## src/rtl/uart_pkg.sv

```systemverilog
// Shared UART definitions: FSM state encoding and framing constants.
// Used by both the receiver and the transmitter.
package uart_pkg;

    typedef enum logic [2:0] {
        IDLE,
        START,
        DATA,
        STOP,
        BREAK
    } uart_state_e;

    localparam int          OVERSAMPLE   = 16;
    localparam int          MID_TICK     = 8;
    localparam int          DATA_BITS    = 8;
    localparam logic [7:0]  ASCII_OFFSET = 8'd48;

endpackage

```

## src/rtl/uart_baud_gen.sv

```systemverilog
// Oversample prescaler: counts 0..DIV-1 and pulses tick on the wrap.
// Synchronous clr holds the count at 0.
module uart_baud_gen #(
    parameter int DIV = 325
) (
    input  logic clk,
    input  logic rst,
    input  logic clr,
    output logic tick
);

    localparam int CW = (DIV > 1) ? $clog2(DIV) : 1;

    logic [CW-1:0] cnt_q, cnt_d;

    always_comb begin
        tick  = !clr && (cnt_q == CW'(DIV - 1));
        cnt_d = cnt_q + CW'(1);
        if (clr || tick) begin
            cnt_d = '0;
        end
    end

    always_ff @(posedge clk or negedge rst) begin
        if (!rst) begin
            cnt_q <= '0;
        end else begin
            cnt_q <= cnt_d;
        end
    end

endmodule

```

## src/rtl/uart_rx.sv

```systemverilog
// 8N1 UART receiver with 16x oversampling, glitch rejection and break hold-off.
// Build option: UART_RX_ASCII_EN subtracts the ASCII '0' offset from each good byte.
//
// state | meaning
// IDLE  | line idle, prescaler held, waiting for a low rx_s
// START | counting to mid start bit, rejects glitches
// DATA  | sampling 8 data bits, LSB first, one per 16 ticks
// STOP  | sampling stop bit: good byte or framing error
// BREAK | line held low after framing error, wait for release
module uart_rx
    import uart_pkg::*;
#(
    parameter int BAUD = 9600,
    parameter int F    = 50000000
) (
    input  logic       clk,
    input  logic       rst,
    input  logic       rx,
    output logic [7:0] data,
    output logic       valid,
    output logic       frame_err,
    output logic       busy
);

    localparam int DIV = F / (BAUD * OVERSAMPLE);

    uart_state_e state_q, state_d;
    logic        rx_meta_q, rx_s_q;
    logic [3:0]  tcnt_q, tcnt_d;
    logic [2:0]  bcnt_q, bcnt_d;
    logic [7:0]  shift_q, shift_d;
    logic [7:0]  data_q, data_d;
    logic        valid_q, valid_d;
    logic        ferr_q, ferr_d;
    logic        tick;
    logic [7:0]  byte_out;

    uart_baud_gen #(.DIV(DIV)) u_baud (
        .clk  (clk),
        .rst  (rst),
        .clr  (state_q == IDLE),
        .tick (tick)
    );

`ifdef UART_RX_ASCII_EN
    assign byte_out = shift_q - ASCII_OFFSET;
`else
    assign byte_out = shift_q;
`endif

    always_comb begin
        state_d = state_q;
        tcnt_d  = tcnt_q;
        bcnt_d  = bcnt_q;
        shift_d = shift_q;
        data_d  = data_q;
        valid_d = 1'b0;
        ferr_d  = 1'b0;
        case (state_q)
            IDLE: begin
                tcnt_d = 4'(MID_TICK - 1);
                if (!rx_s_q) state_d = START;
            end
            START: begin
                if (tick) begin
                    if (tcnt_q == 4'd0) begin
                        if (rx_s_q) begin
                            state_d = IDLE;
                        end else begin
                            state_d = DATA;
                            tcnt_d  = 4'(OVERSAMPLE - 1);
                            bcnt_d  = 3'd0;
                        end
                    end else begin
                        tcnt_d = tcnt_q - 4'd1;
                    end
                end
            end
            DATA: begin
                if (tick) begin
                    if (tcnt_q == 4'd0) begin
                        shift_d = {rx_s_q, shift_q[7:1]};
                        tcnt_d  = 4'(OVERSAMPLE - 1);
                        if (bcnt_q == 3'(DATA_BITS - 1)) state_d = STOP;
                        else bcnt_d = bcnt_q + 3'd1;
                    end else begin
                        tcnt_d = tcnt_q - 4'd1;
                    end
                end
            end
            STOP: begin
                if (tick) begin
                    if (tcnt_q == 4'd0) begin
                        if (rx_s_q) begin
                            data_d  = byte_out;
                            valid_d = 1'b1;
                            state_d = IDLE;
                        end else begin
                            ferr_d  = 1'b1;
                            state_d = BREAK;
                        end
                    end else begin
                        tcnt_d = tcnt_q - 4'd1;
                    end
                end
            end
            BREAK: begin
                if (rx_s_q) state_d = IDLE;
            end
            default: state_d = IDLE;
        endcase
    end

    always_ff @(posedge clk or negedge rst) begin
        if (!rst) begin
            state_q   <= IDLE;
            rx_meta_q <= 1'b1;
            rx_s_q    <= 1'b1;
            tcnt_q    <= '0;
            bcnt_q    <= '0;
            shift_q   <= '0;
            data_q    <= '0;
            valid_q   <= 1'b0;
            ferr_q    <= 1'b0;
        end else begin
            state_q   <= state_d;
            rx_meta_q <= rx;
            rx_s_q    <= rx_meta_q;
            tcnt_q    <= tcnt_d;
            bcnt_q    <= bcnt_d;
            shift_q   <= shift_d;
            data_q    <= data_d;
            valid_q   <= valid_d;
            ferr_q    <= ferr_d;
        end
    end

    assign data      = data_q;
    assign valid     = valid_q;
    assign frame_err = ferr_q;
    assign busy      = (state_q != IDLE);

endmodule

```

## config.mk

```make
export PLATFORM = ihp-sg13g2
export DESIGN_NAME = uart_rx
export DESIGN_NICKNAME = d
export VERILOG_FILES = /design/src/rtl/uart_pkg.sv /design/src/rtl/uart_baud_gen.sv /design/src/rtl/uart_rx.sv
export SDC_FILE = /design/constraint.sdc
export NUM_CORES = 1
export LEC_CHECK = 0
export ABC_AREA = 0
export ABC_CLOCK_PERIOD_IN_PS = 1400
export BUFFER_PORTS_ARGS = -buffer_cell sg13g2_buf_4
export CAP_MARGIN = 20
export CORE_MARGIN = 20
export CORE_UTILIZATION = 51
export DETAILED_ROUTE_END_ITERATION = 6
export PLACE_DENSITY = 0.72
export SYNTH_ARGS = -nofsm -noshare
export SYNTH_HDL_FRONTEND = slang
export SYNTH_SLANG_ARGS = --single-unit
```

## constraint.sdc

```tcl
create_clock -name clk -period 1.4 [get_ports clk]
set_input_delay 0.07 -clock clk [delete_from_list [all_inputs] [get_ports clk]]
set_output_delay 0.07 -clock clk [all_outputs]
set_load 0.01 [all_outputs]
```

-- Yosys cells after proc, flatten, opt, wreduce, memory -nomap -nowiden
Cells that the tools add are included.
- flip-flop bits (word level): 39
- input bits: 3
- output and inout bits: 11
- $add $sub $neg: 3
- equal/unequal tests: 19
- muxes and demuxes: 36
- reductions and logical operators: 13
- operators by type and width (operator ; count):
    $mux 3 ; 16
    $mux 4 ; 7
    $ne 2x2->1 const B ; 12
    $pmux 4 s4 ; 1
    $pmux 3 s5 ; 1
    $add 9x1->9 const B ; 1
    $eq 9x9->1 const B ; 1
    $mux 9 ; 1
    $reduce_and 9->1 ; 1
    $mux 1 ; 8
    $reduce_and 7->1 ; 1
    $eq 3x2->1 const B ; 2
    $eq 3x3->1 const B ; 2
    $pmux 3 s2 ; 1
    $reduce_and 6->1 ; 1
    $logic_not 4->1 ; 1
    $reduce_and 4->1 ; 1
    $reduce_bool 4->1 ; 1
    $sub 4x1->4 const B ; 1
    $add 3x1->3 const B ; 1
    $eq 3x1->1 const B ; 1
    $logic_not 3->1 ; 1
    $ne 3x3->1 const B ; 1
    $reduce_and 3->1 ; 1
    6 further kinds ; 6

-- Longest topological paths before layout
Gate-level depths: netlist (run 1).
- depth after elaboration: 5
- mapped depth: 6
- depth with buffers taken out: 5

-- By module
A second synthesis (run 1) with hierarchy kept.
- cell total of the unflattened synthesis: 170
- area total of the unflattened synthesis: 3369.2 sq um
- by module, submodules not included (module ; times used ; cells each ; area an instance (sq um) ; seq. area each (sq um)):
    uart_rx ; 1 ; 124 ; 2514.6 ; 1469.7
    uart_baud_gen ; 1 ; 46 ; 854.6 ; 440.9

-- Worst setup path after synthesis (run 1)
OpenSTA, ideal clock, no wires.
- path type: reg2reg
- from: register u_baud.cnt_q[0]
- to: register data_q[0] (netlist: data[0])
- setup time: 0.122 ns
- data arrival time: 0.998 ns
- data required time: 1.278 ns
- setup slack: 0.280 ns
- cell stages (with the launch flop): 7
- clock period less this slack: 1.120 ns
- path through: dfrbpq_1 > nor3_2 > nand4_1 > buf_4 > nor4_2 > buf_8 > mux2_1
- word-level cells in the longest chain between the ends: 3
- ends and longest elaborated chain (item ; RTL line ; text):
    start: declaration ; uart_baud_gen.sv:14 ; logic [CW-1:0] cnt_q, cnt_d;
    start signal: assignment ; uart_baud_gen.sv:28 ; cnt_q <= cnt_d;
    $eq 9x9->1 ; uart_baud_gen.sv:17 ; tick = !clr && (cnt_q == CW'(DIV - 1));
    $logic_and 1x1->1 ; uart_baud_gen.sv:17 ;
    $reduce_and 4->1 (no line) ; -- ;
    end signal: assignment ; uart_rx.sv:132 ; data_q <= data_d;
    end: declaration ; uart_rx.sv:32 ; logic [7:0] data_q, data_d;
Every way passes these cells.
A chain may end at the register's enable or synchronous reset.

-- Final worst setup path (run 1)
- from: register u_baud.cnt_q[0]
- to: register tcnt_q[3]
- word-level cells in the longest chain between the ends: 4
- elaborated cells on any way between the ends: 6
- those cells by class: 4 x eq/ne; 2 x reduce/logical
- ends and longest elaborated chain (item ; RTL line ; text):
    $eq 9x9->1 (*) ; uart_baud_gen.sv:17 ;
    $logic_and 1x1->1 (*) ; uart_baud_gen.sv:17 ;
    $ne 2x2->1 (no line) ; -- ;
    $reduce_and 6->1 (no line) (*) ; -- ;
    end signal: assignment ; uart_rx.sv:129 ; tcnt_q <= tcnt_d;
    end: declaration ; uart_rx.sv:29 ; logic [3:0] tcnt_q, tcnt_d;
Every way passes the cells marked *; elsewhere a longest branch is shown, timed or not.

==> flow_summary.ini, run 1 <==
[synthesis]
ys_seq_elements = 39
ys_warn_count = 1
synth_nets = 160
synth_cell_types = 26
synth_seq_area_share_pct = 59.43
syn_area_sq_um = 3215
synth.avg_cell_area_sq_um = 20.48
synth_cells = 157

[sta]
drv_slew = 0
hold_viol = 0
rsz0062_at_grt = no
skew_ns = 0.005556
period_share_pct = 94.02
setup_tns_ns = 0
worst_slack_ns = 0.08372
relSlewSlack_pct = 90.47
fmaxAchievable_mhz = 759.7
finalCriticalPeriod_ns = 1.316
drv_fanout = 0
finalSetupViolations = 0
max_slew.worst_pin.slew_ns = 0.2390

[route]
routed_wl_mm = 4.460
firstDrtPassIters = 4
metal2_length_mm = 2.342
viasPerCell = 6.489
drt_iter0_drc = 48
dr_wl_metal3_mm = 2.037
final_antenna_net_count = 0
num_vias = 1233
wl_metal4_um = 80
post-route-drc-count = 0
wire_per_inst_um = 23.47

[global_route]
globalRouteOverflowTotal = 0
grt_pass1_wl_mm = 7.308
grt_pass1_vias = 1236
grt_usage_pct = 4.743
grt_max_degree = 9
antenna_found_initial = 0

[worst_setup_path]
path_class = reg -> reg
reg2reg_slack_ns = 0.08
crit_fanout = 7
rr_worst_depth = 6
critPathTopFamily = simple AND/OR/NAND/NOR gates
crit_buf_inv = 1
cp-start-kind = flop
path_cells = nor3_2 -> nand4_1 -> buf_2 -> nor4_2 -> a21o_1 -> nand3_1
cp_data_required_time_ns = 1.50
cp_slowest_cell = dfrbpq_1
r2r_end = tcnt_q[3]
cp-end-kind = flop
cp.arrival_ns = 1.41
max_stage_delay_ns = 0.23
r2r-start = u_baud.cnt_q[0]

[cells_and_area]
post-route-util_pct = 59.91
multiInputGateArea_sq_um = 1188
syn2layout_area_growth_pct = 11.57
final_area_sq_um = 3587
antenna_cells_inserted = 0
nets = 194
fillers = 302
layout-drive-gt1-share_pct = 14.74
seq_area_sq_um = 1911

[floorplanning]
ios = 14
floorplan.initialDensity_pct = 53.70
die_y_um = 119.4
rows = 20
die-area_sq_um = 14260
tapCellCount = 0
die_w_um = 119.4
core_sq_um = 5988

[placed_design]
placed_cell_area_sq_um = 3433
pre_cts_slack_ns = 0.08872
post-dp-hpwl_mm = 3.332
io_buffers = 13
gp_congestion = 0.4782

[clock_tree]
path_clk_slew_ns = 0.04
cts_buffers = 9
cts_max_level = 3
cts_tree = done
clock-root-buffer = buf_4
cts_setup_buffers = 0
insertion_delay_ns = 0.22
cts_buffer_depth = 2
cts_sinks = 39

[job]
max-cap-violations = 0

[worst_hold_path]
hold_class = in -> async

[pwr]
power_leakage_nw = 170.6
p_per_area_nw_per_um2 = 644.9
finalPower_mw = 2.313
peakVddDrop_mv = 5.068

[run_status]
status = completed
## cell usage after synthesis, drive strengths merged
| master | number | area, sq um |
|---|---|---|
| a21o | 3 | 38.10 |
| a21oi | 3 | 27.22 |
| a22oi | 3 | 32.55 |
| and2 | 1 | 9.072 |
| and3 | 1 | 12.70 |
| and4 | 3 | 43.55 |
| buf | 4 | 67.13 |
| dfrbpq | 39 | 1911 |
| inv | 9 | 48.99 |
| mux2 | 16 | 290.3 |
| nand2 | 12 | 87.09 |
| nand2b | 3 | 27.22 |
| nand3 | 4 | 36.29 |
| nand3b | 1 | 12.70 |
| nand4 | 3 | 32.66 |
| nor2 | 14 | 101.6 |
| nor2b | 5 | 45.36 |
| nor3 | 9 | 96.16 |
| nor4 | 4 | 65.32 |
| o21ai | 11 | 99.79 |
| or4 | 1 | 14.52 |
| xnor2 | 3 | 43.55 |
| xor2 | 5 | 72.58 |
## stage by stage
step                      instances  hold slack [ns]
after floorplan                 157           0.1208
after global placement          179           0.1870
after detailed placement        179           0.1842
after CTS                       190          0.03660
after global routing            190          0.01966
final                           190          0.04606
## cell type report
cell class	count	share of cell area, %
Timing Repair Buffer	27	8.447
Clock inverter	1	0.1517
Inverter	9	1.366
Sequential cell	39	53.26
Clock buffer	9	3.642
Multi-Input combinational cell	105	33.13
## how the worst max path moves through the flow
stage / start / to / slack (ns) / cells past startpoint
floorplan: u_baud.cnt_q[0] / data[0] / 0.28 / 6
global placement: u_baud.cnt_q[0] / tcnt_q[3] / 0.17 / 6
detailed placement: u_baud.cnt_q[0] / tcnt_q[3] / 0.09 / 6
CTS: u_baud.cnt_q[0] / tcnt_q[3] / 0.08 / 6
global route: u_baud.cnt_q[2] / tcnt_q[3] / 0.007 / 6
finish: u_baud.cnt_q[0] / tcnt_q[3] / 0.08 / 6
## what timing repair did
action                                 CTS  global route
endpoints found under the hold margin    1             0
hold buffers                             1             0
resized for setup                        0             1
setup endpoints to repair                0             1
## metal layers
layer	global-route usage, %	vias up	part of all wire [%]
Metal3	7.616	23	46
Metal2	11.90	569	53
Metal1	-	641	-
Metal5	0	-	0
Metal4	0	0	1.8
## cell usage in the layout, fill, tap and decap left out, types with 4 or more instances in the layout
cell	count
buf_4	22
dfrbpq_1	39
o21ai_1	11
nor2b_1	5
nand2_1	12
nor2_1	14
buf_1	11
inv_1	10
xor2_1	5
mux2_1	16
nor3_1	7
nand3_1	4
## worst register-to-register path: cells and delay by family, from the launching register on
kind	cells	stage delay (ns)
AO/OA/AOI/OAI	1	0.16
flip-flops	1	0.23
buffers and inverters	1	0.16
AND/OR/NAND/NOR	4	0.64
## power by group
group	switching [mW]	total [mW]	internal (mW)
Clock	0.236	0.474	0.237
Sequential	0.0697	1.69	1.62
Combinational	0.0743	0.152	0.0772
Total	0.380	2.31	1.93
## flip-flops by register name (all words and copies together) (netlist names)
register / flops
u_baud.cnt_q: 9
byte_out: 8
data: 8
tcnt_q: 4
bcnt_q: 3
state_q: 3
frame_err: 1
rx_meta_q: 1
rx_s_q: 1
valid: 1
## kinds of logic after synthesis
kind of cell	count (synthesis)	share of synthesized area (%)
AOI/OAI and AO/OA	20	6.148
DFF	39	59.43
xor gates and xnor gates	8	3.612
muxes	16	9.030
buffers and inverters	13	3.612
and+or+nand+nor	61	18.17
Power figures use the tool's default switching activity.
==> run 2, diff against run 1 <==
--- a/config.mk
+++ b/config.mk
@@ -13,6 +13,7 @@
 export CORE_UTILIZATION = 51
 export DETAILED_ROUTE_END_ITERATION = 6
 export PLACE_DENSITY = 0.72
+export REMOVE_ABC_BUFFERS = 1
 export SYNTH_ARGS = -nofsm -noshare
 export SYNTH_HDL_FRONTEND = slang
 export SYNTH_SLANG_ARGS = --single-unit
==> flow_summary.ini, run 2 (synthesis results as in run 1) <==
[run_status]
status = completed

[global_route]
grt_pass1_wl_mm = 7.718
grt_pass1_vias = 1229
use_metal2_pct = 12.85
use_metal4_pct = 0
top_usage_layer = Metal2
antenna_found_initial = 0
grt_max_degree = 9
grt_util_metal3_pct = 7.642
globalRouteOverflowTotal = 0
grt_usage_pct = 4.954

[worst_setup_path]
cp.arrival_ns = 1.41
critPathTopFamily = simple AND/OR/NAND/NOR gates
cp_slowest_cell = dfrbpq_1
path_class = reg -> reg
crit_buf_inv = 1
crit_fanout = 7
max_stage_delay_ns = 0.23
r2r-start = u_baud.cnt_q[0]
path_cells = nor3_2 -> nand4_1 -> buf_2 -> nor4_2 -> a21o_1 -> nand3_1
cp-start-kind = flop
crit_path_start = u_baud.cnt_q[0]
cp_data_required_time_ns = 1.50
cp-end-kind = flop

[sta]
drv_slew = 0
relSlewSlack_pct = 89.50
fmaxAchievable_mhz = 766.9
finalSetupViolations = 0
rsz0062_at_grt = no
drv_fanout = 0
skew_ns = 0.009148
hold_viol = 0
period_share_pct = 93.14
max_slew.worst_pin.slew_ns = 0.2633
finalCriticalPeriod_ns = 1.304
worst_slack_ns = 0.09601

[route]
post-route-drc-count = 0
firstDrtPassIters = 4
drt_iter0_drc = 28
viasPerCell = 6.312
wire_per_inst_um = 23.92
final_antenna_net_count = 0
num_vias = 1193
routed_wl_mm = 4.521

[clock_tree]
insertion_delay_ns = 0.23
path_clk_slew_ns = 0.04
cts_setup_buffers = 0
clock-root-buffer = buf_4
cts_max_level = 3
cts_buffers = 9
cts_tree = done
cts_sinks = 39
cts_buffer_depth = 2

[pwr]
power_leakage_nw = 172.1
p_per_area_nw_per_um2 = 645.9
peakVddDrop_mv = 2.942

[floorplanning]
ios = 14
rows = 20
core_sq_um = 5988
die-area_sq_um = 14260
die_y_um = 119.4
die_w_um = 119.4
tapCellCount = 0
floorplan.initialDensity_pct = 53.70

[cells_and_area]
antenna_cells_inserted = 0
syn2layout_area_growth_pct = 11.34
post-route-util_pct = 59.79
most-common-layout-cells = 39 x dfrbpq_1, 22 x buf_4, 16 x mux2_1
nets = 193
fillers = 294
layout-drive-gt1-share_pct = 14.81
top_register = u_baud.cnt_q
largest_reg_flops = 9
layout_commonest_cell = dfrbpq_1

[placed_design]
post-dp-hpwl_mm = 3.327
io_buffers = 13
gp_congestion = 0.4798
pre_cts_slack_ns = 0.09678

[worst_hold_path]
hold_class = in -> async

[job]
max-cap-violations = 0
[run 2: changes by cell type in the layout (fill, tap and decap cells not counted), sizes merged]
cell	change
buf	-1
[run 2: path summary, 6_finish.rpt]
kind	cells after the start	end	slack, ns
min in group clk	0	rx_s_q	0.20
min reg2reg	0	rx_s_q	0.20
max in group asynchronous	3	data[3]	0.86
max	6	tcnt_q[3]	0.1
max reg2reg	6	tcnt_q[3]	0.1
min	1	rx_meta_q	0.03
[run 2: worst register-to-register path: stages, from the launching register on]
cell and delay, ns:
dfrbpq_1 0.23, nor3_2 0.15, nand4_1 0.20, buf_2 0.17, nor4_2 0.18, a21o_1 0.16
nand3_1 0.07
[run 2: timing repair]
item / CTS / global route
endpoints found under the setup margin: 0 / 4
gates resized for setup: 0 / 1
hold endpoints to repair: 1 / 0
hold buffers: 1 / 0
[run 2: area by class of cell]
type	instances	area [sq um]	share of cell area, %
clock buffer	9	130.6	3.649
clock inverter	1	5.443	0.1521
sequential	39	1911	53.37
multi-input combinational	105	1188	33.20
inverter	9	48.99	1.368
timing repair buffer	26	295.7	8.262
[run 2: routing by layer]
metal	routed length [um]	share of wire [%]	vias up
Metal1	-	-	642
Metal2	2386	53	537
Metal3	2057	45	14
Metal4	78	1.7	0
Metal5	0	0	-
[run 2: report_power, final]
group          internal (mW)  switching [mW]
combinational         0.0773          0.0726
sequential              1.62          0.0701
clock                  0.237           0.236
[run 2: through the flow]
| step | hold slack, ns | power [mW] | cells | area (sq um) | setup TNS [ns] |
|---|---|---|---|---|---|
| floorplan | 0.1208 | 1.795 | 153 | 3148 | -0.6350 |
| global placement | 0.1877 | 1.838 | 178 | 3426 | 0 |
| detailed placement | 0.1865 | 1.850 | 178 | 3426 | 0 |
| CTS | 0.02151 | 2.329 | 189 | 3578 | 0 |
| global route | 0.009255 | 2.391 | 189 | 3580 | 0 |
| finish | 0.02819 | 2.312 | 189 | 3580 | 0 |
==> run 3, diff against run 2 <==
--- a/config.mk
+++ b/config.mk
@@ -9,7 +9,7 @@
 export ABC_CLOCK_PERIOD_IN_PS = 1400
 export BUFFER_PORTS_ARGS = -buffer_cell sg13g2_buf_4
 export CAP_MARGIN = 20
-export CORE_MARGIN = 20
+export CORE_MARGIN = 30
 export CORE_UTILIZATION = 51
 export DETAILED_ROUTE_END_ITERATION = 6
 export PLACE_DENSITY = 0.72
==> flow_summary.ini, run 3 (synthesis results as in run 1) <==
[placed_design]
io_buffers = 13
gp_congestion = 0.4885
post-dp-hpwl_mm = 3.381
placed_cell_area_sq_um = 3411
dp.cells = 176

[clock_tree]
cts_tree = done
clock-root-buffer = buf_4
cts_max_level = 3
insertion_delay_ns = 0.22
cts_sinks = 39
path_clk_slew_ns = 0.04
cts_buffers = 9
cts_buffer_depth = 2

[sta]
max_slew.worst_pin.slew_ns = 0.2841
hold_viol = 0
relSlewSlack_pct = 88.67
skew_ns = 0.005311
finalCriticalPeriod_ns = 1.314
period_share_pct = 93.85
drv_fanout = 0
hold_ws_ns = 0.06700
drv_slew = 0
fmaxAchievable_mhz = 761.1
finalSetupViolations = 0

[global_route]
grt_max_degree = 9
antenna_found_initial = 0
grt_usage_pct = 3.396
grt_pass1_vias = 1265
globalRouteOverflowTotal = 0
grt_pass1_wl_mm = 7.416

[cells_and_area]
layout-drive-gt1-share_pct = 14.81
final_area_sq_um = 3580
largest_reg_flops = 9
nets = 193
layout_commonest_cell = dfrbpq_1
top_register = u_baud.cnt_q
layout.cells.non_filler = 189
post-route-util_pct = 60.15
antenna_cells_inserted = 0
most-common-layout-cells = 39 x dfrbpq_1, 22 x buf_4, 16 x mux2_1
syn2layout_area_growth_pct = 11.34

[floorplanning]
ios = 14
die-area_sq_um = 19430
die_y_um = 139.4
floorplan.initialDensity_pct = 54.02
core_sq_um = 5951
die_w_um = 139.4
rows = 20
tapCellCount = 0

[worst_setup_path]
cp-start-kind = flop
crit_fanout = 7
cp-end-kind = flop
path_class = reg -> reg
cp.arrival_ns = 1.41
cp_data_required_time_ns = 1.50

[pwr]
p_per_area_nw_per_um2 = 644.4
finalPower_mw = 2.307
peakVddDrop_mv = 5.650
power_leakage_nw = 169.3

[route]
viasPerCell = 6.354
final_antenna_net_count = 0
wire_per_inst_um = 24.52
drt_iter0_drc = 35
num_vias = 1201
firstDrtPassIters = 4
routed_wl_mm = 4.634
post-route-drc-count = 0

[worst_hold_path]
hold_class = in -> async

[job]
max-cap-violations = 0

[run_status]
status = completed
## run 3: cell counts in the layout (fill, tap and decap cells not counted)
No cell type changed its count.
## run 3: timing repair
action,in CTS,in global routing
resized for setup,0,1
setup buffers,0,2
hold buffers,1,0
setup endpoints to repair,0,2
endpoints found under the hold margin,1,0
## run 3: area by class of cell
cell class                      count  area (sq um)
Fill cell                         295          2371
Sequential cell                    39          1911
Multi-Input combinational cell    105          1188
Timing Repair Buffer               26         295.7
Clock buffer                        9         130.6
Inverter                            9         48.99
Clock inverter                      1         5.443
## run 3: critical path, stage by stage (launching register included)
cell and delay [ns]:
dfrbpq_1 0.24, nor3_2 0.14, nand4_1 0.17, buf_2 0.17, nor4_2 0.20, buf_1 0.12, o21ai_1 0.07, o21ai_1 0.09
## run 3: through the flow
stage               setup slack, ns  setup TNS, ns
floorplan                  -0.07938        -0.6350
global placement             0.1546              0
detailed placement          0.09908              0
CTS                         0.08580              0
global route              -0.007115      -0.007115
finish                      0.08606              0
## run 3: metal layers
metal   wire [um]  GRT usage, %  vias up
Metal1          -             -      638
Metal2       2401         8.018      552
Metal3       2195         5.799       11
Metal4         37             0        0
Metal5          0             0        -
## run 3: power breakdown
part,switching [mW],internal [mW]
clock network,0.236,0.237
logic,0.0714,0.0769
registers,0.0668,1.62
total,0.374,1.93
## run 3: path summary, 6_finish.rpt
check,from,depth (start not counted),slack (ns),endpoint
setup / recovery,u_baud.cnt_q[0],7,0.09,tcnt_q[2]
hold / removal,rst,1,0.07,tcnt_q[1]
setup reg to reg,u_baud.cnt_q[0],7,0.09,tcnt_q[2]
hold reg to reg,rx_meta_q,0,0.19,rx_s_q
max in group asynchronous,rst,3,0.93,byte_out[3]
min in group clk,rx_meta_q,0,0.19,rx_s_q
